[src/rtl/m_store_buffer.sv]
// Store buffer between the M stage and the data-memory port.
// Stores are queued in a circular FIFO and drained in program order, one per cycle,
// whenever the memory port is not claimed by a load. A load that hits a buffered
// word (same 32-bit word address) is stalled until that entry has drained; no data
// is forwarded.
module m_store_buffer #(
  parameter int unsigned DEPTH = 4
) (
  input  logic                       clk,
  input  logic                       reset,
  input  logic                       st_valid,
  input  logic [31:0]                st_addr,
  input  logic [31:0]                st_data,
  input  logic [3:0]                 st_be,
  input  logic [31:0]                st_pc,
  output logic                       st_ready,
  input  logic                       ld_valid,
  input  logic [31:0]                ld_addr,
  output logic                       ld_stall,
  output logic                       dm_we,
  output logic [31:0]                dm_addr,
  output logic [31:0]                dm_wdata,
  output logic [3:0]                 dm_be,
  output logic [31:0]                dm_pc,
  output logic [$clog2(DEPTH):0]     count
);

  localparam int unsigned PtrW = $clog2(DEPTH);
  localparam int unsigned CntW = PtrW + 1;
  localparam logic [CntW-1:0] Full = CntW'(DEPTH);

  logic [31:0]      addr_q  [DEPTH];
  logic [31:0]      data_q  [DEPTH];
  logic [3:0]       be_q    [DEPTH];
  logic [31:0]      pc_q    [DEPTH];
  logic [DEPTH-1:0] valid_q, valid_d;
  logic [PtrW-1:0]  head_q, head_d, tail_q, tail_d;
  logic [CntW-1:0]  count_q, count_d;
  logic [DEPTH-1:0] match;
  logic             push, pop;

  // Byte offset of the load is irrelevant: conflicts are detected per word.
  logic unused_ld_low;
  assign unused_ld_low = ^ld_addr[1:0];

  // Handshake, conflict detection and drain control.
  always_comb begin
    match = '0;
    for (int i = 0; i < DEPTH; i++) begin
      match[i] = valid_q[i] && (addr_q[i][31:2] == ld_addr[31:2]);
    end
    st_ready = (count_q != Full);
    ld_stall = ld_valid && (|match);
    // A stalled load yields the port so its conflicting entry can drain.
    dm_we    = (count_q != '0) && (!ld_valid || ld_stall) && !reset;
    push     = st_valid && st_ready && !reset;
    pop      = dm_we;
  end

  assign dm_addr  = addr_q[head_q];
  assign dm_wdata = data_q[head_q];
  assign dm_be    = be_q[head_q];
  assign dm_pc    = pc_q[head_q];
  assign count    = count_q;

  // Next-state for pointers, occupancy and per-entry valid bits.
  always_comb begin
    head_d  = head_q;
    tail_d  = tail_q;
    count_d = count_q;
    valid_d = valid_q;
    if (pop) begin
      valid_d[head_q] = 1'b0;
      head_d          = head_q + PtrW'(1);
    end
    if (push) begin
      valid_d[tail_q] = 1'b1;
      tail_d          = tail_q + PtrW'(1);
    end
    case ({push, pop})
      2'b10:   count_d = count_q + CntW'(1);
      2'b01:   count_d = count_q - CntW'(1);
      default: count_d = count_q;
    endcase
  end

  // Control state; reset discards all entries without draining them.
  always_ff @(posedge clk) begin
    if (reset) begin
      head_q  <= '0;
      tail_q  <= '0;
      count_q <= '0;
      valid_q <= '0;
    end else begin
      head_q  <= head_d;
      tail_q  <= tail_d;
      count_q <= count_d;
      valid_q <= valid_d;
    end
  end

  // Entry payload storage; contents are only meaningful while the valid bit is set.
  always_ff @(posedge clk) begin
    if (push) begin
      addr_q[tail_q] <= st_addr;
      data_q[tail_q] <= st_data;
      be_q[tail_q]   <= st_be;
      pc_q[tail_q]   <= st_pc;
    end
  end

endmodule

[config.mk]
export PLATFORM = asap7
export DESIGN_NAME = m_store_buffer
export DESIGN_NICKNAME = d
export VERILOG_FILES = /design/src/rtl/m_store_buffer.sv
export SDC_FILE = /design/constraint.sdc
export NUM_CORES = 1
export LEC_CHECK = 0
export BUFFER_PORTS_ARGS = -buffer_cell BUFx2_ASAP7_75t_R
export CORE_UTILIZATION = 54
export CORNER = TC
export CTS_CLUSTER_DIAMETER = 30
export DETAILED_ROUTE_END_ITERATION = 10
export PLACE_DENSITY = 0.91
export SLEW_MARGIN = 20
export SYNTH_ARGS = -nofsm -noshare
export SYNTH_HDL_FRONTEND = slang
export SYNTH_SLANG_ARGS = --single-unit
[constraint.sdc]
# times in ps, capacitances in fF
create_clock -name clk -period 380 [get_ports clk]
set_clock_uncertainty 5 [all_clocks]
set_input_delay 19 -clock clk [delete_from_list [all_inputs] [get_ports clk]]
set_output_delay 19 -clock clk [all_outputs]
set_load 2 [all_outputs]
==> reports/metrics.cfg, run 1 <==
[drt]
postRouteWirelength_mm=8.18
routedWlPerCell_um=2.56
drt.antenna.violating_nets=0
route.vias.total=24500
drc_violations_left=0
dr.pass1.iters=6
vias_per_cell=7.64
drt_iter0_drc=644

[finish]
mostFrequentLayoutCell=BUFx2_ASAP7_75t_R
mostFrequentLayoutCells=BUFx2_ASAP7_75t_R (725), AO21x1_ASAP7_75t_R (610), DFFHQNx1_ASAP7_75t_R (411)
n_antenna_cell=0
final_cell_area_um2=359
layout-drive-gt1-share_pct=42.8
final_cells=3201
fin_nets=3152
area_growth_pct=25.5

[timing]
timing.final.crit_share_pct=123
timing.fmax_mhz=2140
rsz_0062_raised_after_global_routing=true
final.min_clock_period_ps=467
finalSetupViolations=75
fin_ws_ps=-87.1
slew_headroom_pct=-24.5
setup-tns-final_ps=-2815
fin_worst_hold_slack_ps=2.07
timing.final.max_slew_violations=57
hold_viol=0
tightestPinTransition_ps=398

[power]
power-per-cell-area_nw_per_um2=13500
p_leak_nw=339
ir_worst_vdd_v=0.00505

[logic_synthesis]
synth_unique_cells=33
netlist_instances=2310
total_nets_after_synthesis=2446
synth_sequential_area_ratio_pct=42.0
synth.cell_area_um2=286
post_synth.cell_area_avg_um2=0.124
synth-warning-count=1
synth-seq-cells=413

[setup_path]
critPathMaxFanout=127
arrival_ps=549
r2r_cells=8
r2r-start=count[0]$_SDFFE_PP0P_
regToRegSetupSlack_ps=-87
critPathKind=flip-flop to flip-flop
rr_endpoint=pc_q[2][12]$_DFFE_PP_
cp-end-kind=flip-flop
timing.critical_path.required_ps=462
worst_setup_path_start_kind=flip-flop

[placed_design]
place_hpwl_mm=4.51
gp_routability_congestion=0.666
dpl_cell_area_um2=306
place_worst_setup_slack_ps=-4.35
numPortBuffers=239
post-place-cells=2633

[outcome]
status=complete, but fails checks
violations_in_the_final_reports=slew limit, setup timing

[global_routing]
largest_net_degree_at_the_start_of_global_routing=128
grtUsageTotal_pct=14.9
grt_pass1_vias=23200
grt-ovfl-total=0
grt_pass1_wl_mm=12.0

[clock_network]
cts_buffer_depth=3
clock_sink_count=413
clkLatencyLatePin_ps=97
clock-root-buffer=BUFx8_ASAP7_75t_R
numCtsBuffers=23
worst_setup_hold_path_clk_slew_ps=22
h-tree-depth=1
tritoncts=built

[floorplanning]
floorplan.die.height_um=25.0
core_area_um2=528
pin_count=242
dieArea_um2=627
floorplan.initialDensity_pct=54.3
row_count=85
die_width_um=25.0

[min_path]
worst_hold_path_ep=addr_q[1][31]$_DFFE_PP_
hold_class=input port to flip-flop
min-delay-start=st_addr[31]
hold-path-cell-count=5

[flow_run]
timing.max_cap.violations=0

==> power by group <==
group,internal [mW],leakage (nW),switching (mW)
Clock,0.541,15.6,0.472
Combinational,0.939,229,0.683
Sequential,1.92,94.2,0.305
Total,3.40,339,1.46
==> synthesized netlist by cell type <==
master	count	area, um2
AND3x2_ASAP7_75t_R	1	0.102
NAND3x1_ASAP7_75t_R	1	0.160
AO31x2_ASAP7_75t_R	1	0.233
OR3x1_ASAP7_75t_R	4	0.350
OR5x1_ASAP7_75t_R	6	0.700
AND4x1_ASAP7_75t_R	3	0.306
AND2x2_ASAP7_75t_R	208	18.2
XNOR2x2_ASAP7_75t_R	61	9.78
BUFx6f_ASAP7_75t_R	2	0.292
NOR2x1_ASAP7_75t_R	308	26.9
AO221x1_ASAP7_75t_R	5	0.729
OAI21x1_ASAP7_75t_R	2	0.233
BUFx2_ASAP7_75t_R	160	11.7
OR2x2_ASAP7_75t_R	3	0.262
OR5x2_ASAP7_75t_R	2	0.262
NAND2x1_ASAP7_75t_R	102	8.92
OR4x2_ASAP7_75t_R	12	1.40
INVx1_ASAP7_75t_R	227	9.93
OA33x2_ASAP7_75t_R	2	0.292
INVx2_ASAP7_75t_R	1	0.0583
OR4x1_ASAP7_75t_R	12	1.22
AO221x2_ASAP7_75t_R	1	0.160
AO22x1_ASAP7_75t_R	20	2.62
NOR3x1_ASAP7_75t_R	1	0.160
AND2x4_ASAP7_75t_R	1	0.146
OA211x2_ASAP7_75t_R	100	11.7
AO21x1_ASAP7_75t_R	610	53.4
OAI22x1_ASAP7_75t_R	21	3.06
XNOR2x1_ASAP7_75t_R	6	1.05
DFFHQNx1_ASAP7_75t_R	413	120
OA21x2_ASAP7_75t_R	4	0.408
AOI21x1_ASAP7_75t_R	7	0.816
AO222x2_ASAP7_75t_R	3	0.525
==> worst max-delay path by stage <==
stage                            start                     to  slack (ps)  cells after the start
4_1_cts        addr_q[0][22]$_DFFE_PP_                  dm_we         -83                      9
3_5_place_dp   addr_q[0][16]$_DFFE_PP_  count[0]$_SDFFE_PP0P_          -4                      9
6_report         count[0]$_SDFFE_PP0P_  pc_q[2][12]$_DFFE_PP_         -87                      8
5_1_grt          count[0]$_SDFFE_PP0P_  pc_q[2][15]$_DFFE_PP_         -88                      7
2_1_floorplan  addr_q[1][21]$_DFFE_PP_  count[1]$_SDFFE_PP0P_           7                      9
3_3_place_gp   addr_q[0][16]$_DFFE_PP_  count[1]$_SDFFE_PP0P_          -1                      9
==> sequential cells by signal, indices dropped and copies added, names as in the netlist, named ones only <==
signal	count
addr_q	128
data_q	128
pc_q	128
be_q	16
valid_q	4
count	3
head_q	2
tail_q	2
==> stage by stage <==
step	utilization, %	total power, mW
2_1_floorplan	-	3.27
3_3_place_gp	58.0	3.59
3_5_place_dp	58.0	3.61
4_1_cts	67.1	4.77
5_1_grt	68.1	4.95
6_report	68.1	4.86
==> timing repair <==
action,CTS,global route
pin swaps,11,26
hold buffers,494,2
setup buffers,5,16
cloned,2,9
endpoints found under the hold margin,413,2
endpoints found under the setup margin,65,179
gates resized for setup,21,33
==> logic make-up (layout without fill, tap and decap cells) <==
family | after synthesis | in the layout | share of synthesized area (%)
simple gates | 664 | 664 | 20.6
xor+xnor | 67 | 67 | 3.78
compound gates | 776 | 776 | 25.9
buf+inv | 390 | 1111 | 7.66
flops | 413 | 413 | 42.0
==> per-layer routing <==
layer / track usage [%] / wire length [um]
M6: 0.0203 / 3
M5: 4.13 / 406
M2: 30.6 / 2380
M3: 33.4 / 4180
M4: 3.80 / 1210
M7: 0.0451 / 4
==> worst max-delay path, cell delays in order, from the launching register on <==
cell	delay [ps]
DFFHQNx1_ASAP7_75t_R	62
NAND2x1_ASAP7_75t_R	25
OR2x2_ASAP7_75t_R	28
AND2x2_ASAP7_75t_R	31
AND4x1_ASAP7_75t_R	49
BUFx24_ASAP7_75t_R	38
NOR2x1_ASAP7_75t_R	40
AO21x1_ASAP7_75t_R	31
BUFx2_ASAP7_75t_R	22
==> area by class of cell <==
type                            count  area, um2
Sequential cell                   413        120
Inverter                          228       10.1
Multi-Input combinational cell   1507        145
Fill cell                        1978        169
Tap cell                          170       4.96
Clock buffer                       35       9.62
Clock inverter                      5      0.889
Timing Repair Buffer              843       68.8
No activity file was read; power rests on OpenSTA's default activity.
==> run 2: changes to the inputs <==
CORE_UTILIZATION = 35   (was 54)
PLACE_DENSITY = 0.68   (was 0.91)
==> run 2 against run 1 <==
  * The run ends with setup timing unresolved
  * Total power down 1.3%
  * Global-route usage fell by 5.2 points
  * Via count is 4.5% lower
  * Combinational power barely moved
  * Critical path type is now flip-flop to output port
==> reports/metrics.cfg, run 2 (synthesized netlist as in run 1, its figures left out) <==
[finish]
final_cell_area_um2=363  ; was 359 um2
n_antenna_cell=0  ; unchanged
mostFrequentLayoutCell=BUFx2_ASAP7_75t_R  ; unchanged
area_growth_pct=26.6  ; was 25.5%
layout-drive-gt1-share_pct=43.2  ; was 42.8%
mostFrequentLayoutCells=BUFx2_ASAP7_75t_R (756), AO21x1_ASAP7_75t_R (610), DFFHQNx1_ASAP7_75t_R (411)  ; was BUFx2_ASAP7_75t_R (725), AO21x1_ASAP7_75t_R (610), DFFHQNx1_ASAP7_75t_R (411)
fin_nets=3173  ; was 3,152
largest_regs=addr_q (128), data_q (128), pc_q (128)  ; unchanged

[timing]
hold_viol=0  ; unchanged
timing.fmax_mhz=2200  ; was 2140 MHz
rsz_0062_raised_after_global_routing=true  ; unchanged
fin_ws_ps=-75.0  ; was -87.1 ps
timing.final.max_slew_violations=0  ; was 57
final.min_clock_period_ps=455  ; was 467 ps
slew_headroom_pct=44.9  ; was -24.5%
finalSetupViolations=14  ; was 75
tightestPinTransition_ps=176  ; was 398 ps
timing.final.crit_share_pct=120  ; was 123%

[clock_network]
numCtsBuffers=24  ; was 23
h-tree-depth=1  ; unchanged
cts_buffer_depth=3  ; unchanged
clkLatencyLatePin_ps=98  ; was 97 ps
worst_setup_hold_path_clk_slew_ps=20  ; was 22 ps
clock-root-buffer=BUFx8_ASAP7_75t_R  ; unchanged
clock_sink_count=413  ; unchanged
tritoncts=built  ; unchanged

[outcome]
violations_in_the_final_reports=setup timing  ; was slew limit, setup timing
status=complete, but fails checks  ; unchanged

[setup_path]
critPathKind=flip-flop to output port  ; was flip-flop to flip-flop
timing.critical_path.required_ps=356  ; was 462 ps
worst_setup_path_start_kind=flip-flop  ; unchanged
cp-end-kind=output port  ; was flip-flop
critPathMaxFanout=2  ; was 127
arrival_ps=431  ; was 549 ps

[drt]
dr.pass1.iters=4  ; was 6
wl_m2_mm=2.85  ; was 2.38 mm
drt.antenna.violating_nets=0  ; unchanged
routedWlPerCell_um=2.36  ; was 2.56 um
drt_iter0_drc=497  ; was 644
routed_wire_length_on_m4_um=803  ; was 1.21 mm
vias_per_cell=7.04  ; was 7.64
drc_violations_left=0  ; unchanged
route.vias.total=23400  ; was 24,500
m3WireLength_mm=3.97  ; was 4.18 mm
postRouteWirelength_mm=7.85  ; was 8.18 mm

[floorplanning]
dieArea_um2=937  ; was 627 um2
die_width_um=30.6  ; was 25.0 um
core_area_um2=810  ; was 528 um2
floorplan.initialDensity_pct=35.4  ; was 54.3%
pin_count=242  ; unchanged
row_count=105  ; was 85
floorplan.die.height_um=30.6  ; was 25.0 um

[global_routing]
grt-ovfl-total=0  ; unchanged
grt_pass1_vias=22100  ; was 23,200
largest_net_degree_at_the_start_of_global_routing=117  ; was 128
grtUsageTotal_pct=9.66  ; was 14.9%
grt_pass1_wl_mm=11.6  ; was 12.0 mm

[power]
cellInternalPower_mw=3.37  ; was 3.40 mW
seq_power_share_pct=46.0  ; was 45.8%
p_switching_mw=1.43  ; was 1.46 mW
power.share.switching_pct=29.8  ; was 30.0%
design_power_total_mw=4.80  ; was 4.86 mW
ir_worst_vdd_v=0.00404  ; was 0.00505 V
share_of_power_burned_in_the_clock_network_pct=20.6  ; was 20.8%
p_leak_nw=335  ; was 339 nW
relative_contribution_of_combinational_cells_to_total_power_pct=33.4  ; about the same
power-per-cell-area_nw_per_um2=13200  ; was 13,500 nW/um2

[flow_run]
timing.max_cap.violations=0  ; unchanged

[placed_design]
numPortBuffers=239  ; unchanged
dpl_cell_area_um2=310  ; was 306 um2
place_worst_setup_slack_ps=-10.1  ; was -4.35 ps
gp_routability_congestion=0.629  ; was 0.666
place_hpwl_mm=4.96  ; was 4.51 mm

[min_path]
hold_class=input port to flip-flop  ; unchanged

-- run 2: cell types whose count changed in the layout (fill, tap and decap cells not counted), moves of 2 or more --
cell / previous run / this run
BUFx24_ASAP7_75t_R: 8 / 5
BUFx10_ASAP7_75t_R: 6 / 4
BUFx3_ASAP7_75t_R: 76 / 71
NAND2x2_ASAP7_75t_R: 5 / 0
BUFx6f_ASAP7_75t_R: 21 / 23
NAND2x1_ASAP7_75t_R: 97 / 102
NOR2x1_ASAP7_75t_R: 305 / 303
BUFx12f_ASAP7_75t_R: 5 / 3
BUFx2_ASAP7_75t_R: 725 / 756
NOR2x2_ASAP7_75t_R: 3 / 5
BUFx4f_ASAP7_75t_R: 7 / 5
-- run 2: final timing paths --
kind / start / to / slack (ps) / cells past startpoint
max reg2reg: addr_q[1][21]$_DFFE_PP_ / count[1]$_SDFFE_PP0P_ / -36 / 11
min: st_data[5] / data_q[2][5]$_DFFE_PP_ / 6 / 6
min reg2reg: data_q[3][7]$_DFFE_PP_ / data_q[3][7]$_DFFE_PP_ / 60 / 2
max: addr_q[1][21]$_DFFE_PP_ / dm_we / -75 / 9
-- run 2: layout make-up --
cell class / instances / area (um2)
tap: 263 / 7.67
timing repair buffer: 863 / 69.5
sequential: 413 / 120
clock inverter: 9 / 1.56
fill: 3690 / 447
inverter: 228 / 10.1
multi-input combinational: 1507 / 145
clock buffer: 35 / 8.95
-- run 2: per-stage QoR --
step | util, % | instances | setup TNS [ps] | hold WS (ps)
after floorplan | - | 2310 | 0 | 22.2
after global placement | 38.3 | 2737 | -7.16 | 43.1
after detailed placement | 38.3 | 2737 | -127 | 43.2
after CTS | 44.3 | 3304 | -275 | 0.00468
after global routing | 44.8 | 3318 | -671 | 0.502
final | 44.8 | 3318 | -384 | 6.12
-- run 2: metal layers --
metal	vias to the layer above	track usage, %	part of all wire, %
M1	9030	-	-
M4	206	1.91	10
M3	1495	21.2	51
M7	-	0	0
M2	12600	21.8	36
M5	0	1.69	2.8
M6	0	0	0
-- run 2: power by group through the flow --
stage | clock, mW | combinational, mW | sequential, mW
global placement | 0 | 1.38 | 2.24
floorplan | 0 | 1.03 | 2.24
finish | 0.989 | 1.60 | 2.21
global route | 1.03 | 1.67 | 2.22
detailed placement | 0 | 1.39 | 2.25
CTS | 0.995 | 1.58 | 2.21
-- run 2: worst max-delay path, stage by stage, from the launching register on --
cell	delay, ps
DFFHQNx1_ASAP7_75t_R	58
XNOR2x2_ASAP7_75t_R	38
OR4x1_ASAP7_75t_R	35
OR4x1_ASAP7_75t_R	38
OR4x2_ASAP7_75t_R	41
OA33x2_ASAP7_75t_R	47
AO31x2_ASAP7_75t_R	28
BUFx6f_ASAP7_75t_R	19
INVx3_ASAP7_75t_R	6
BUFx6f_ASAP7_75t_R	16
-- run 2: what timing repair did --
item,CTS,global route
setup buffers,7,9
pin swaps,9,32
cloned,0,4
hold buffers,516,0
endpoints found under the setup margin,125,180
endpoints found under the hold margin,413,0
gates resized for setup,14,30
==> run 3: changes to the inputs <==
CORE_MARGIN = 1.2   (was unset)
==> run 3 against run 2 <==
  * The flow still finishes with violations (setup timing)
  * Flip-flop and latch count unchanged
  * Die area up 2.6%
  * Clock power rose by 6%
  * Maximum frequency rose by 0.63%
  * Via count rose by 1.6%
  * Sequential power about the same
  * Highest routed layer unchanged
==> reports/metrics.cfg, run 3 (synthesized netlist as in run 1, its figures left out) <==
[clock_network]
clock_sink_count=413  ; unchanged
tritoncts=built  ; unchanged
numCtsBuffers=24  ; unchanged
worst_setup_hold_path_clk_slew_ps=18  ; was 20 ps
h-tree-depth=1  ; unchanged
clock-root-buffer=BUFx8_ASAP7_75t_R  ; unchanged
clkLatencyLatePin_ps=101  ; was 98 ps
cts_buffer_depth=3  ; unchanged

[power]
ir_worst_vdd_v=0.00487  ; was 0.00404 V
relative_contribution_of_combinational_cells_to_total_power_pct=33.3  ; was 33.4%
design_power_total_mw=4.88  ; was 4.80 mW
p_leak_nw=346  ; was 335 nW
power-per-cell-area_nw_per_um2=13300  ; was 13,200 nW/um2
seq_power_share_pct=45.2  ; was 46.0%
share_of_power_burned_in_the_clock_network_pct=21.5  ; was 20.6%
p_switching_mw=1.43  ; about the same
cellInternalPower_mw=3.45  ; was 3.37 mW
power.share.switching_pct=29.3  ; was 29.8%

[setup_path]
timing.critical_path.required_ps=356  ; about the same
arrival_ps=428  ; was 431 ps
critPathKind=flip-flop to output port  ; unchanged
critPathMaxFanout=2  ; unchanged
worst_setup_path_start_kind=flip-flop  ; unchanged
cp-end-kind=output port  ; unchanged

[timing]
setup-tns-final_ps=-219  ; was -384 ps
finalSetupViolations=10  ; was 14
final.min_clock_period_ps=452  ; was 455 ps
rsz_0062_raised_after_global_routing=true  ; unchanged
slew_headroom_pct=44.8  ; was 44.9%
timing.final.crit_share_pct=119  ; was 120%
timing.fmax_mhz=2210  ; was 2200 MHz
hold_viol=0  ; unchanged
fin_ws_ps=-72.1  ; was -75.0 ps
tightestPinTransition_ps=177  ; was 176 ps
timing.final.max_slew_violations=0  ; unchanged
fin_worst_hold_slack_ps=7.94  ; was 6.12 ps

[finish]
final_cell_area_um2=367  ; was 363 um2
largest_regs=addr_q (128), data_q (128), pc_q (128)  ; unchanged
area_growth_pct=28.0  ; was 26.6%
layout-drive-gt1-share_pct=43.8  ; was 43.2%
fillCellCount=3753  ; was 3,690
mostFrequentLayoutCells=BUFx2_ASAP7_75t_R (765), AO21x1_ASAP7_75t_R (610), DFFHQNx1_ASAP7_75t_R (411)  ; was BUFx2_ASAP7_75t_R (756), AO21x1_ASAP7_75t_R (610), DFFHQNx1_ASAP7_75t_R (411)
mostFrequentLayoutCell=BUFx2_ASAP7_75t_R  ; unchanged
fin_nets=3208  ; was 3,173
final_cells=3353  ; was 3,318
layout.core_utilization_pct=45.3  ; was 44.8%
n_antenna_cell=0  ; unchanged

[drt]
postRouteWirelength_mm=8.10  ; was 7.85 mm
route.vias.total=23800  ; was 23,400
routed_wire_length_on_m4_um=850  ; was 803 um
drt.antenna.violating_nets=0  ; unchanged
drc_violations_left=0  ; unchanged
dr.pass1.iters=7  ; was 4
m3WireLength_mm=3.99  ; was 3.97 mm
drt_iter0_drc=531  ; was 497
vias_per_cell=7.08  ; was 7.04
wl_m2_mm=2.94  ; was 2.85 mm
routedWlPerCell_um=2.41  ; was 2.36 um

[global_routing]
grtUsageTotal_pct=9.76  ; was 9.66%
grt_pass1_vias=22300  ; was 22,100
largest_net_degree_at_the_start_of_global_routing=101  ; was 117
grt-ovfl-total=0  ; unchanged
grt_pass1_wl_mm=12.1  ; was 11.6 mm

[placed_design]
gp_routability_congestion=0.631  ; was 0.629
numPortBuffers=239  ; unchanged
place_hpwl_mm=5.19  ; was 4.96 mm
dpl_cell_area_um2=311  ; was 310 um2
post-place-cells=2753  ; was 2,737
place_worst_setup_slack_ps=-4.73  ; was -10.1 ps

[floorplanning]
pin_count=242  ; unchanged
row_count=105  ; unchanged
dieArea_um2=961  ; was 937 um2
floorplan.initialDensity_pct=35.4  ; unchanged
core_area_um2=810  ; unchanged
die_width_um=31.0  ; was 30.6 um
floorplan.die.height_um=31.0  ; was 30.6 um

[min_path]
hold_class=input port to flip-flop  ; unchanged

[flow_run]
timing.max_cap.violations=0  ; unchanged

[outcome]
violations_in_the_final_reports=setup timing  ; unchanged
status=complete, but fails checks  ; unchanged

run 3: cell count changes in the layout (fill, tap and decap cells not counted), sizes merged:
cell and change:
BUF +38, CKINVDC -3
run 3: layout make-up:
type,count,area [um2],area share [%]
multi-input combinational,1507,145,39.4
clock inverter,6,0.554,0.151
inverter,228,10.1,2.76
tap,263,7.67,2.09
clock buffer,38,10.2,2.79
timing repair buffer,898,73.2,20.0
sequential,413,120,32.9
run 3: worst paths after layout:
path                                         startpoint                 endpoint  slack [ps]  cells after the start
worst max-delay path            addr_q[2][27]$_DFFE_PP_                    dm_we         -72                      9
worst min register to register  data_q[3][27]$_DFFE_PP_  data_q[3][27]$_DFFE_PP_          60                      2
worst max register to register  addr_q[2][27]$_DFFE_PP_    count[1]$_SDFFE_PP0P_         -20                     10
worst min-delay path                        st_data[17]  data_q[1][17]$_DFFE_PP_           8                      6
run 3: power groups by stage:
| stage | clock network [mW] | logic [mW] | registers (mW) |
|---|---|---|---|
| floorplan | 0 | 1.03 | 2.24 |
| global placement | 0 | 1.38 | 2.24 |
| detailed placement | 0 | 1.39 | 2.25 |
| CTS | 1.06 | 1.60 | 2.21 |
| global route | 1.09 | 1.69 | 2.23 |
| finish | 1.05 | 1.62 | 2.21 |
run 3: critical path: stages (launching register included):
cell                  delay, ps
DFFHQNx1_ASAP7_75t_R         57
XNOR2x2_ASAP7_75t_R          43
OR4x1_ASAP7_75t_R            39
OR4x1_ASAP7_75t_R            36
OR4x1_ASAP7_75t_R            36
OA33x2_ASAP7_75t_R           49
AO31x2_ASAP7_75t_R           26
BUFx6f_ASAP7_75t_R           18
INVx3_ASAP7_75t_R             7
BUFx6f_ASAP7_75t_R           15
run 3: repair_timing:
item / 4_1_cts / 5_1_grt
hold endpoints to repair: 413 / 0
endpoints found under the setup margin: 103 / 136
setup buffers: 7 / 6
hold buffers: 531 / 0
resized for setup: 52 / 38
cloned: 11 / 3
pin swaps: 10 / 13
run 3: per-layer routing:
layer,share of wire (%),vias up,track usage (%)
M7,0,-,0
M1,-,9103,-
M4,10,230,2.16
M3,49,1622,20.5
M5,3.9,0,2.44
M6,0,0,0
M2,36,12800,22.1
